## src/rtl/io_pattern_engine.sv

```systemverilog
// Pad-level bring-up engine for the user I/O ring.
// Generates counter, walking-one and PRBS patterns, or loops the bidirectional bus back and checks its PRBS stream.
module io_pattern_engine #(
    parameter int               WIDTH = 8,
    parameter logic [WIDTH-1:0] TAPS  = 8'hB8,
    parameter int               DIV_W = 8
) (
    input  logic             clk,
    input  logic             rst,
    input  logic             en,
    input  logic [1:0]       mode,
    input  logic [DIV_W-1:0] step_div,
    input  logic             chk_clr,
    input  logic [WIDTH-1:0] bi_in,
    output logic [WIDTH-1:0] out_data,
    output logic [WIDTH-1:0] bi_out,
    output logic [WIDTH-1:0] bi_oe,
    output logic             lock,
    output logic [7:0]       err_count
);

    typedef enum logic [1:0] {
        MODE_CNT  = 2'b00,
        MODE_WALK = 2'b01,
        MODE_PRBS = 2'b10,
        MODE_LOOP = 2'b11
    } mode_e;

    localparam int CW = 2 * WIDTH;
    localparam logic [WIDTH-1:0] ONE_W = {{(WIDTH-1){1'b0}}, 1'b1};

    logic [DIV_W-1:0] prescCnt_q, prescCnt_d;
    logic [CW-1:0]    cnt_q, cnt_d;
    logic [WIDTH-1:0] walk_q, walk_d;
    logic [WIDTH-1:0] lfsr_q, lfsr_d;
    logic [WIDTH-1:0] outData_q, outData_d;
    logic [WIDTH-1:0] biOut_q, biOut_d;
    logic [WIDTH-1:0] biOe_q, biOe_d;
    logic [1:0]       modeSeen_q, modeSeen_d;
    logic [WIDTH-1:0] prevSample_q, prevSample_d;
    logic             seeded_q, seeded_d;
    logic             lock_q, lock_d;
    logic             armed_q, armed_d;
    logic [2:0]       matchRun_q, matchRun_d;
    logic [2:0]       missRun_q, missRun_d;
    logic [7:0]       errCount_q, errCount_d;
    logic             tick;
    logic             modeChanged;
    mode_e            modeSel;

    // An all-zero state would lock the LFSR up, so it is forced back to 1.
    function automatic logic [WIDTH-1:0] lfsrStep(input logic [WIDTH-1:0] s);
        if (s == '0) begin
            return ONE_W;
        end
        return (s >> 1) ^ (s[0] ? TAPS : '0);
    endfunction

    assign modeSel = mode_e'(mode);
    assign tick    = en && (prescCnt_q == step_div);

    always_comb begin
        prescCnt_d = prescCnt_q;
        cnt_d      = cnt_q;
        walk_d     = walk_q;
        lfsr_d     = lfsr_q;
        if (en) begin
            prescCnt_d = tick ? '0 : prescCnt_q + DIV_W'(1);
        end
        if (tick) begin
            cnt_d  = cnt_q + CW'(1);
            walk_d = {walk_q[WIDTH-2:0], walk_q[WIDTH-1]};
            lfsr_d = lfsrStep(lfsr_q);
        end
    end

    always_comb begin
        outData_d = outData_q;
        biOut_d   = biOut_q;
        biOe_d    = biOe_q;
        if (en) begin
            case (modeSel)
                MODE_CNT: begin
                    outData_d = cnt_q[WIDTH-1:0];
                    biOut_d   = cnt_q[CW-1:WIDTH];
                    biOe_d    = '1;
                end
                MODE_WALK: begin
                    outData_d = walk_q;
                    biOut_d   = ~walk_q;
                    biOe_d    = '1;
                end
                MODE_PRBS: begin
                    outData_d = lfsr_q;
                    biOut_d   = lfsr_q;
                    biOe_d    = '1;
                end
                default: begin
                    outData_d = bi_in;
                    biOut_d   = '0;
                    biOe_d    = '0;
                end
            endcase
        end
    end

    // A mode change resets the checker; a tick on that same edge in loopback becomes the seed sample.
    always_comb begin
        modeChanged  = en && (mode != modeSeen_q);
        modeSeen_d   = en ? mode : modeSeen_q;
        prevSample_d = prevSample_q;
        seeded_d     = seeded_q;
        lock_d       = lock_q;
        armed_d      = armed_q;
        matchRun_d   = matchRun_q;
        missRun_d    = missRun_q;
        errCount_d   = errCount_q;
        if (modeChanged) begin
            seeded_d   = 1'b0;
            lock_d     = 1'b0;
            armed_d    = 1'b0;
            matchRun_d = '0;
            missRun_d  = '0;
        end
        if (tick && (modeSel == MODE_LOOP)) begin
            prevSample_d = bi_in;
            if (!seeded_d) begin
                seeded_d = 1'b1;
            end else if ((bi_in != '0) && (bi_in == lfsrStep(prevSample_q))) begin
                missRun_d = '0;
                if (matchRun_d != 3'd4) begin
                    matchRun_d = matchRun_d + 3'd1;
                end
                if (matchRun_d == 3'd4) begin
                    lock_d  = 1'b1;
                    armed_d = 1'b1;
                end
            end else begin
                matchRun_d = '0;
                if (missRun_d != 3'd4) begin
                    missRun_d = missRun_d + 3'd1;
                end
                if (missRun_d == 3'd4) begin
                    lock_d = 1'b0;
                end
                if (armed_d && (errCount_q != 8'hFF)) begin
                    errCount_d = errCount_q + 8'd1;
                end
            end
        end
        if (en && chk_clr) begin
            errCount_d = '0;
            armed_d    = 1'b0;
        end
    end

    always_ff @(posedge clk) begin
        if (rst) begin
            prescCnt_q   <= '0;
            cnt_q        <= '0;
            walk_q       <= ONE_W;
            lfsr_q       <= ONE_W;
            outData_q    <= '0;
            biOut_q      <= '0;
            biOe_q       <= '0;
            modeSeen_q   <= '0;
            prevSample_q <= '0;
            seeded_q     <= 1'b0;
            lock_q       <= 1'b0;
            armed_q      <= 1'b0;
            matchRun_q   <= '0;
            missRun_q    <= '0;
            errCount_q   <= '0;
        end else begin
            prescCnt_q   <= prescCnt_d;
            cnt_q        <= cnt_d;
            walk_q       <= walk_d;
            lfsr_q       <= lfsr_d;
            outData_q    <= outData_d;
            biOut_q      <= biOut_d;
            biOe_q       <= biOe_d;
            modeSeen_q   <= modeSeen_d;
            prevSample_q <= prevSample_d;
            seeded_q     <= seeded_d;
            lock_q       <= lock_d;
            armed_q      <= armed_d;
            matchRun_q   <= matchRun_d;
            missRun_q    <= missRun_d;
            errCount_q   <= errCount_d;
        end
    end

    assign out_data  = outData_q;
    assign bi_out    = biOut_q;
    assign bi_oe     = biOe_q;
    assign lock      = lock_q;
    assign err_count = errCount_q;

endmodule

```

## config.mk

```make
export PLATFORM = asap7
export DESIGN_NAME = io_pattern_engine
export DESIGN_NICKNAME = d
export VERILOG_FILES = /design/src/rtl/io_pattern_engine.sv
export SDC_FILE = /design/constraint.sdc
export NUM_CORES = 1
export LEC_CHECK = 0
export ABC_AREA = 1
export BUFFER_PORTS_ARGS = -buffer_cell BUFx2_ASAP7_75t_R
export CELL_PAD_IN_SITES_DETAIL_PLACEMENT = 1
export CELL_PAD_IN_SITES_GLOBAL_PLACEMENT = 1
export CORE_ASPECT_RATIO = 0.8
export CORE_UTILIZATION = 50
export CORNER = TC
export DETAILED_ROUTE_END_ITERATION = 10
export PLACE_DENSITY = 0.95
export SLEW_MARGIN = 10
export SYNTH_ARGS = -nofsm -noshare
export SYNTH_HDL_FRONTEND = slang
export SYNTH_SLANG_ARGS = --single-unit
```

## constraint.sdc

```tcl
# times in ps, capacitances in fF
create_clock -name clk -period 610 [get_ports clk]
set_clock_uncertainty 15 [all_clocks]
set_input_delay 30.5 -clock clk [delete_from_list [all_inputs] [get_ports clk]]
set_output_delay 30.5 -clock clk [all_outputs]
set_load 0.5 [all_outputs]
```

==> results.tsv, run 1 <==
stage	metric	value	unit
grt	grt-ovfl-total	0	
hold_path	hp-start	bi_in[2]	
worst_setup_path	r2r-end	matchRun_q[0]	
route	antenna_left	0	
route	wl_m3	817	um
timing	setup_violations	0	
power_and_ir_drop	p_leak	73.15	nW
clock_network	cts-resized-gates	0	
timing	slew_headroom	52.96	%
floorplanning	initial_core_util	51.16	%
timing	final_hold_viol_count	0	
timing	fin_crit_sh	60.22	%
worst_setup_path	endpoint_kind	register	
timing	drv_slew	0	
synthesis	syn_avg_cell_area	0.1226	sq um
worst_setup_path	r2r_slack	243	ps
synthesis	ys_types	36	
clock_network	cts_htree_levels	3	
route	m2_length	633	um
timing	max_freq	2722	MHz
clock_network	path_clk_slew	25	ps
worst_setup_path	cpMaxStageDelayCell	DFFHQNx1	
power_and_ir_drop	peakVddDrop	2013	uV
timing	hold_ws	4.634	ps
grt	grt_pass1_wl	2645	um
synthesis	ys_seq_area_share	32.32	%
power_and_ir_drop	p_sw_share	24.49	%
power_and_ir_drop	p_comb_share	11.9	%
final_layout	layout-drive-gt1-share	31.27	%
final_layout	syn_to_final_growth	10.58	%
worst_setup_path	critPathKind	reg -> reg	
worst_setup_path	worstPathArrival	405	ps
route	wl_m4	146	um
timing	fin_tns_setup	0	ps
floorplanning	die_h	13.01	um
grt	grt_usage	10.12	%
floorplanning	core	148.1	sq um
power_and_ir_drop	power_density	4157	nW/um^2
clock_network	cts_tree	done	
synthesis	yosysWarnings	1	
route	drtIter0Drc	117	
worst_setup_path	crit_chain	INVx1, AOI21x1, NAND3x1, NOR3x2, NAND2x1, INVx2, AO21x1, AOI21x1	
clock_network	postCtsSetupBuffers	0	
final_layout	nets	696	
route	drt-pass1-iter-count	3	
route	drc	0	
power_and_ir_drop	pwr-share-clk	40.2	%
clock_network	numCtsBuffers	9	
floorplanning	dieArea	205.1	sq um
route	routedWlPerCell	2.152	um
route	routed.top_layer	M5	
worst_setup_path	r2r_start	prescCnt_q[6]	
hold_path	hold_depth	3	
hold_path	hold_class	in -> reg	
power_and_ir_drop	seqPwrFrac	47.9	%
hold_path	min_to	prevSample_q[2]	
final_layout	antenna_cells	0	
grt	grt_max_degree	32	
placed_design	place_congestion	0.5819	
clock_network	cts-root-buf	BUFx4	
synthesis	synthCells	618	
timing	rsz0062_at_grt	false	
worst_setup_path	slowest_delay	78	ps
synthesis	synth_area	75.79	sq um
clock_network	clk_latency	68	ps
worst_setup_path	crit_start	prescCnt_q[6]	
clock_network	cts_buffer_depth	2	
synthesis	syn_nets	640	
timing	period_minus_slack	367.3	ps
worst_setup_path	crit_top_cell	AOI21x1	
worst_setup_path	crit_fanout	18	
floorplanning	pin_count	55	
route	wl	1631	um
worst_setup_path	startpoint_type	register	
power_and_ir_drop	power.switching	0.08531	mW
power_and_ir_drop	p_int	0.2630	mW
timing	worstMarginPinSlew	150.5	ps
route	dr_total_vias	5483	
synthesis	ys_seq_elements	84	
final_layout	fin_util	56.57	%
grt	grt_pass1_vias	5282	
worst_setup_path	cp.required	647	ps
route	via_per_inst	7.234	
floorplanning	placementRows	40	
placed_design	port_buffers	54	
clock_network	ctsHoldBuffers	18	
placed_design	dpl.hpwl	1247	um
run	max-cap-violations	0	
clock_network	clock_sink_count	84	
worst_setup_path	rr_worst_depth	8	
floorplanning	dieWidth	15.76	um
run_status	status	finished, final reports clean	
-- cells in the final DEF (no fill, tap or decap), types with 18 or more instances in the layout --
master    synthesis  layout
AND3x1           25      25
NAND2x1          55      55
DFFHQNx1         84      84
AOI21x1          34      34
INVx1           102     102
BUFx2            27      73
OA21x2           56      56
NOR2x1           60      60
OAI21x1          18      18
AO21x1           26      26
XOR2x2           24      24
-- metal layers --
layer / global-route usage, % / up-vias
M7: 0 / -
M6: 0 / 0
M5: 2.012 / 0
M4: 3.291 / 42
M3: 21.16 / 285
M2: 22.60 / 3047
M1: - / 2109
-- critical path, delay by kind of cell, from the launching register on --
family	cells	cell delay, ps
buffers and inverters	2	54
AO/OA/AOI/OAI	3	60
AND/OR/NAND/NOR	3	139
flip-flops	1	78
-- synthesized netlist by cell type, drive strengths merged --
library cell / n / area, sq um
INV: 106 / 4.709
DFFHQN: 84 / 24.49
NOR2: 60 / 5.249
NAND2: 57 / 5.103
OA21: 56 / 5.715
AOI21: 34 / 3.966
BUF: 30 / 2.347
AO21: 26 / 2.274
AND3: 25 / 2.187
XOR2: 24 / 3.849
OAI21: 18 / 2.100
OR3: 17 / 1.487
NAND3: 13 / 2.216
AND2: 11 / 1.021
XNOR2: 11 / 1.793
NOR3: 9 / 1.968
AOI221: 8 / 1.633
OA211: 8 / 0.9331
AOI22: 7 / 1.021
AO221: 4 / 0.5832
AO32: 3 / 0.3499
OR2: 2 / 0.1750
AND5: 1 / 0.1166
AO22: 1 / 0.1312
OA22: 1 / 0.1458
OR4: 1 / 0.1021
OR5: 1 / 0.1166
-- per-stage QoR --
step | worst slack (ps) | std cells | instance area [sq um] | power (mW)
3_5_place_dp | 228.0 | 724 | 79.88 | 0.2132
3_3_place_gp | 235.3 | 724 | 79.88 | 0.2124
5_1_grt | 233.2 | 758 | 83.81 | 0.3560
4_1_cts | 248.1 | 757 | 83.73 | 0.3485
2_1_floorplan | 300.6 | 618 | 75.79 | 0.2044
6_report | 242.7 | 758 | 83.81 | 0.3484
-- power groups by stage --
stage	Sequential, mW	Combinational, mW	Clock, mW
after global routing	0.167	0.0435	0.145
after detailed placement	0.174	0.0392	0
after global placement	0.174	0.0384	0
after CTS	0.167	0.0414	0.140
after floorplan	0.173	0.0309	0
final	0.167	0.0414	0.140
-- cells by family (layout without fill, tap and decap cells) --
kind of cell | after synthesis | after routing | share of synthesized area [%]
AOI/OAI and AO/OA | 166 | 166 | 24.87
xor gates and xnor gates | 35 | 35 | 7.445
buffers and inverters | 136 | 196 | 9.311
DFF | 84 | 84 | 32.32
and+or+nand+nor | 197 | 197 | 26.05
-- flip-flops by register name (all words and copies together) (netlist names), 3 cells and up --
| name | cells |
|---|---|
| out_data | 8 |
| err_count | 8 |
| matchRun_q | 3 |
| bi_out | 8 |
| cnt_q | 16 |
| prevSample_q | 8 |
| missRun_q | 3 |
| walk_q | 8 |
| lfsr_q | 8 |
| prescCnt_q | 8 |
-- area by class of cell --
cell class / count / area, sq um
Sequential cell: 84 / 24.49
Multi-Input combinational cell: 398 / 44.24
Inverter: 106 / 4.709
Fill cell: 1080 / 64.33
Tap cell: 80 / 2.333
Clock buffer: 13 / 2.347
Timing Repair Buffer: 75 / 5.497
Clock inverter: 2 / 0.1895
-- worst max-delay path by stage --
stage | to | cells after the start
3_5_place_dp | cnt_q[12] | 9
6_report | matchRun_q[0] | 8
3_3_place_gp | cnt_q[12] | 9
4_1_cts | matchRun_q[2] | 8
2_1_floorplan | err_count[0] | 8
5_1_grt | matchRun_q[0] | 8
Note: power is estimated with default switching activity, not from simulation.
==> inputs of run 2 (changes only) <==
Settings changed: CORE_UTILIZATION 50 to 47, PLACE_DENSITY 0.95 to 0.91.
Clock period 610 ps to 340 ps, I/O delays scaled along.
==> run 2 against run 1 <==
Against the previous run:
- first-iteration DRC count is 4.3% lower
- largest power group unchanged
- cell count is 4.5% higher
- utilization is 1.8 points lower
- largest cell class unchanged
- via count is 2.8% higher
- setup slack worse by 220 ps
- design area is 2.4% higher
==> results.tsv, run 2 (same netlist as run 1, synthesis figures left out) <==
stage	metric	value	unit	change
route	wl_m4	165	um	+13%
timing	slew_headroom	77.20	%	+24 points
final_layout	largest_reg_flops	16		unchanged
worst_setup_path	endpoint_kind	register		
route	drc	0		unchanged
route	m2_length	667	um	+5.4%
placed_design	place_congestion	0.5805		-0.24%
clock_network	cts_tree	done		
timing	drv_slew	0		unchanged
timing	rsz0062_at_grt	false		
run_status	status	finished, final reports clean		
route	wl_m3	875	um	+7.1%
floorplanning	pin_count	55		unchanged
power_and_ir_drop	p_comb_share	14.0	%	+2.1 points
clock_network	clk_latency	67	ps	about the same
floorplanning	dieWidth	16.20	um	+2.7%
power_and_ir_drop	p_leak	75.73	nW	+3.5%
worst_setup_path	startpoint_type	register		
clock_network	cts_buffer_depth	2		unchanged
worst_setup_path	critPathKind	reg -> reg		
clock_network	cts_htree_levels	3		unchanged
final_layout	layout_commonest_cell	INVx1		
route	wl	1750	um	+7.3%
route	routedWlPerCell	2.210	um	+2.7%
grt	grt_pass1_wl	2755	um	+4.2%
clock_network	clock_sink_count	84		unchanged
timing	period_minus_slack	319.1	ps	-48.26 ps
worst_setup_path	cp.required	380	ps	-268 ps
worst_setup_path	worstPathArrival	359	ps	-46 ps
clock_network	numCtsBuffers	9		unchanged
route	antenna_left	0		unchanged
final_layout	largest_register	cnt_q		
power_and_ir_drop	p_int	0.4149	mW	+58%
timing	setup_ws	20.92	ps	-221.7 ps
power_and_ir_drop	p_sw_share	27.09	%	+2.6 points
final_layout	fin_util	54.80	%	-1.8 points
timing	final_hold_viol_count	0		unchanged
grt	grt_pass1_vias	5475		+3.7%
placed_design	port_buffers	54		unchanged
clock_network	postCtsSetupBuffers	0		unchanged
floorplanning	dieArea	216.4	sq um	+5.5%
timing	fin_tns_setup	0	ps	unchanged
route	drtIter0Drc	112		-4.3%
worst_setup_path	crit_fanout	7		-11
floorplanning	die_h	13.36	um	+2.7%
timing	setup_violations	0		unchanged
final_layout	antenna_cells	0		unchanged
final_layout	final_cell_mix	INVx1, BUFx2, DFFHQNx1		
grt	grt_usage	9.970	%	-0.15 points
clock_network	cts-root-buf	BUFx4		
grt	grt-ovfl-total	0		unchanged
final_layout	syn_to_final_growth	13.25	%	
final_layout	nets	727		+4.5%
run	max-cap-violations	0		unchanged
placed_design	pre_cts_ws	25.20	ps	-202.8 ps
route	via_per_inst	7.120		-1.6%
timing	max_freq	3134	MHz	+15%
power_and_ir_drop	power.switching	0.1542	mW	+81%
power_and_ir_drop	seqPwrFrac	52.6	%	+4.7 points
final_layout	layout-drive-gt1-share	34.37	%	+3.1 points
power_and_ir_drop	pwr-share-clk	33.4	%	-6.8 points
hold_path	hold_class	in -> reg		
floorplanning	initial_core_util	48.39	%	-2.8 points
timing	worstMarginPinSlew	72.97	ps	-77.55 ps
grt	grt_max_degree	20		-38%
timing	fin_crit_sh	93.85	%	+34 points
floorplanning	placementRows	41		+2.5%
route	dr_total_vias	5639		+2.8%
power_and_ir_drop	peakVddDrop	2682	uV	+33%
floorplanning	core	156.6	sq um	+5.7%
route	drt-pass1-iter-count	3		unchanged
clock_network	path_clk_slew	28	ps	+3 ps
placed_design	dpl.hpwl	1320	um	+5.8%
power_and_ir_drop	power_density	6631	nW/um^2	+60%
==> run 2: cell types whose count changed in the layout (fill, tap and decap cells not counted) <==
cell / change
INVx3: +2
CKINVDCx5p33: +1
BUFx10: +2
BUFx2: +13
INVx6: -1
BUFx24: -3
BUFx3: +18
==> run 2: per-stage QoR <==
stage | total power, mW | cell area [sq um] | hold slack, ps | cells
CTS | 0.5702 | 85.76 | 1.425 | 791
finish | 0.5692 | 85.83 | 2.600 | 792
global placement | 0.3840 | 81.52 | 34.18 | 744
detailed placement | 0.3851 | 81.52 | 34.68 | 744
global route | 0.5831 | 85.83 | 0.9783 | 792
floorplan | 0.3666 | 75.79 | 8.880 | 618
==> run 2: per-layer routing <==
layer	vias up	track usage (%)	share of wire (%)
M2	3119	22.38	38
M1	2172	-	-
M4	50	3.437	9.4
M7	-	0	0
M5	0	2.166	2.3
M3	298	20.50	50
M6	0	0	0
==> run 2: what timing repair did <==
action                                 CTS  global route
gates resized for setup                  0             0
endpoints found under the hold margin   31             1
hold buffers                            31             1
==> run 2: worst max-delay path: stages (launching register included) <==
cell and delay (ps):
DFFHQNx1 80, NOR2x1 26, NOR2x1 17, NAND3x1 19, NOR3x2 29, NAND2x1 20, BUFx3 30, AO21x1 30
AOI21x1 15, BUFx2 19
==> run 2: final timing paths <==
kind / startpoint / end / slack (ps) / depth (start not counted)
setup / recovery: prescCnt_q[2] / prevSample_q[6] / 21 / 9
hold / removal: bi_in[5] / out_data[5] / 3 / 5
hold reg to reg: lfsr_q[2] / lfsr_q[1] / 39 / 1
setup reg to reg: prescCnt_q[2] / prevSample_q[6] / 21 / 9
==> run 2: power groups by stage <==
stage               registers, mW  clock network [mW]  logic, mW
floorplan                   0.311                   0     0.0554
global placement            0.312                   0     0.0723
detailed placement          0.312                   0     0.0732
CTS                         0.299               0.192     0.0793
global route                0.299               0.201     0.0831
finish                      0.299               0.190     0.0797
==> run 2: final cells by class <==
class	count	area, sq um
Inverter	106	4.709
Fill cell	1152	70.79
Tap cell	82	2.391
Multi-Input combinational cell	398	44.24
Clock buffer	12	1.443
Clock inverter	4	0.5395
Timing Repair Buffer	106	8.019
Sequential cell	84	24.49
==> inputs of run 3 (changes only) <==
Settings changed: RECOVER_POWER set to 25.
==> run 3 against run 2 <==
Against the previous run:
- sequential cell count stayed put
- hold slack better by 0.055 ps
- critical path type unchanged
- critical endpoint unchanged
- largest cell class unchanged
- largest power group unchanged
- global-route usage is the same
- fmax unchanged
- cell count unchanged
- clock power about the same
==> results.tsv, run 3 (same netlist as run 1, synthesis figures left out) <==
stage	metric	value	unit	change
run_status	status	finished, final reports clean		
floorplanning	pin_count	55		unchanged
timing	drv_slew	0		unchanged
placed_design	port_buffers	54		unchanged
placed_design	pre_cts_ws	25.20	ps	unchanged
route	dr_total_vias	5639		unchanged
final_layout	fillers	1153		+0.087%
route	via_per_inst	7.120		unchanged
final_layout	syn_to_final_growth	13.20	%	about the same
floorplanning	placementRows	41		unchanged
timing	max_freq	3134	MHz	unchanged
clock_network	clk_latency	67	ps	about the same
grt	grt_usage	9.970	%	unchanged
timing	period_minus_slack	319.1	ps	unchanged
floorplanning	dieWidth	16.20	um	unchanged
timing	slew_headroom	72.87	%	-4.3 points
timing	fin_crit_sh	93.85	%	unchanged
grt	grt_pass1_vias	5475		unchanged
power_and_ir_drop	seqPwrFrac	52.6	%	about the same
power_and_ir_drop	power.switching	0.1542	mW	about the same
placed_design	place_congestion	0.5805		unchanged
timing	setup_ws	20.92	ps	unchanged
route	drt-pass1-iter-count	3		unchanged
power_and_ir_drop	p_sw_share	27.10	%	about the same
clock_network	cts_buffer_depth	2		unchanged
grt	grt_pass1_wl	2755	um	unchanged
route	wl	1750	um	unchanged
clock_network	clock_sink_count	84		unchanged
power_and_ir_drop	peakVddDrop	2685	uV	about the same
worst_setup_path	endpoint_kind	register		
route	drc	0		unchanged
worst_setup_path	worstPathArrival	359	ps	about the same
timing	fin_tns_setup	0	ps	unchanged
hold_path	hold_depth	5		unchanged
final_layout	layout-drive-gt1-share	34.37	%	unchanged
clock_network	numCtsBuffers	9		unchanged
timing	rsz0062_at_grt	false		
route	routedWlPerCell	2.210	um	unchanged
route	drtIter0Drc	112		unchanged
grt	grt_max_degree	20		unchanged
final_layout	largest_register	cnt_q		
floorplanning	die_h	13.36	um	unchanged
worst_setup_path	critPathKind	reg -> reg		
clock_network	cts-resized-gates	0		unchanged
final_layout	largest_reg_flops	16		unchanged
final_layout	antenna_cells	0		unchanged
run	max-cap-violations	0		unchanged
timing	worstMarginPinSlew	86.83	ps	+13.86 ps
timing	final_hold_viol_count	0		unchanged
clock_network	cts-root-buf	BUFx4		
worst_setup_path	rr_worst_depth	9		unchanged
clock_network	path_clk_slew	28	ps	about the same
worst_setup_path	crit_fanout	7		unchanged
power_and_ir_drop	power_density	6633	nW/um^2	about the same
worst_setup_path	startpoint_type	register		
timing	hold_ws	2.655	ps	+0.05519 ps
power_and_ir_drop	p_comb_share	14.0	%	about the same
grt	grt-ovfl-total	0		unchanged
final_layout	nets	727		unchanged
clock_network	cts_tree	done		
hold_path	hold_class	in -> reg		
floorplanning	initial_core_util	48.39	%	unchanged
final_layout	layout_commonest_cell	INVx1		
worst_setup_path	cp.required	380	ps	about the same
floorplanning	dieArea	216.4	sq um	unchanged
power_and_ir_drop	pwr-share-clk	33.4	%	about the same
clock_network	cts_htree_levels	3		unchanged
floorplanning	core	156.6	sq um	unchanged
power_and_ir_drop	p_int	0.4148	mW	about the same
timing	setup_violations	0		unchanged
final_layout	final_cell_mix	INVx1, BUFx2, DFFHQNx1		
placed_design	dpl.hpwl	1320	um	unchanged
route	antenna_left	0		unchanged
power_and_ir_drop	p_leak	75.59	nW	-0.18%
==> run 3: worst max-delay path: stages, from the launching register on <==
cell	delay, ps
DFFHQNx1	80
NOR2x1	26
NOR2x1	17
NAND3x1	19
NOR3x2	29
NAND2x1	20
BUFx3	30
AO21x1	30
AOI21x1	15
BUFx2	19
==> run 3: routing by layer <==
layer / up-vias / share of wire [%] / track usage [%] / wire length (um)
M6: 0 / 0 / 0 / 0
M4: 50 / 9.4 / 3.437 / 165
M3: 302 / 50 / 20.50 / 876
M7: - / 0 / 0 / 0
M2: 3115 / 38 / 22.38 / 667
M5: 0 / 2.3 / 2.166 / 41
M1: 2172 / - / - / -
==> run 3: final cells by class <==
cell class	instances	area [sq um]	share of cell area [%]
inverter	106	4.709	5.489
timing repair buffer	106	7.975	9.296
clock buffer	12	1.443	1.683
tap	82	2.391	2.787
sequential	84	24.49	28.55
clock inverter	4	0.5395	0.6288
multi-input combinational	398	44.24	51.56
==> run 3: timing repair <==
action                                 in CTS  in global routing
hold buffers                               31                  1
endpoints found under the hold margin      31                  1
setup buffers                               0                  0
==> run 3: power by group through the flow <==
stage | clock, mW | combinational, mW | sequential (mW)
after floorplan | 0 | 0.0554 | 0.311
after global placement | 0 | 0.0723 | 0.312
after detailed placement | 0 | 0.0732 | 0.312
after CTS | 0.192 | 0.0793 | 0.299
after global routing | 0.201 | 0.0830 | 0.299
final | 0.190 | 0.0795 | 0.299
==> run 3: worst paths after layout <==
path	startpoint	endpoint	slack (ps)
max	prescCnt_q[2]	prevSample_q[6]	21
min	bi_in[5]	out_data[5]	3
max reg2reg	prescCnt_q[2]	prevSample_q[6]	21
min reg2reg	lfsr_q[2]	lfsr_q[1]	39
==> run 3: metrics by stage <==
step	cell area (sq um)	utilization, %	std cells	power [mW]
2_1_floorplan	75.79	-	618	0.3666
3_3_place_gp	81.52	52.05	744	0.3840
3_5_place_dp	81.52	52.05	744	0.3851
4_1_cts	85.76	54.76	791	0.5702
5_1_grt	85.79	54.78	792	0.5830
6_report	85.79	54.78	792	0.5691
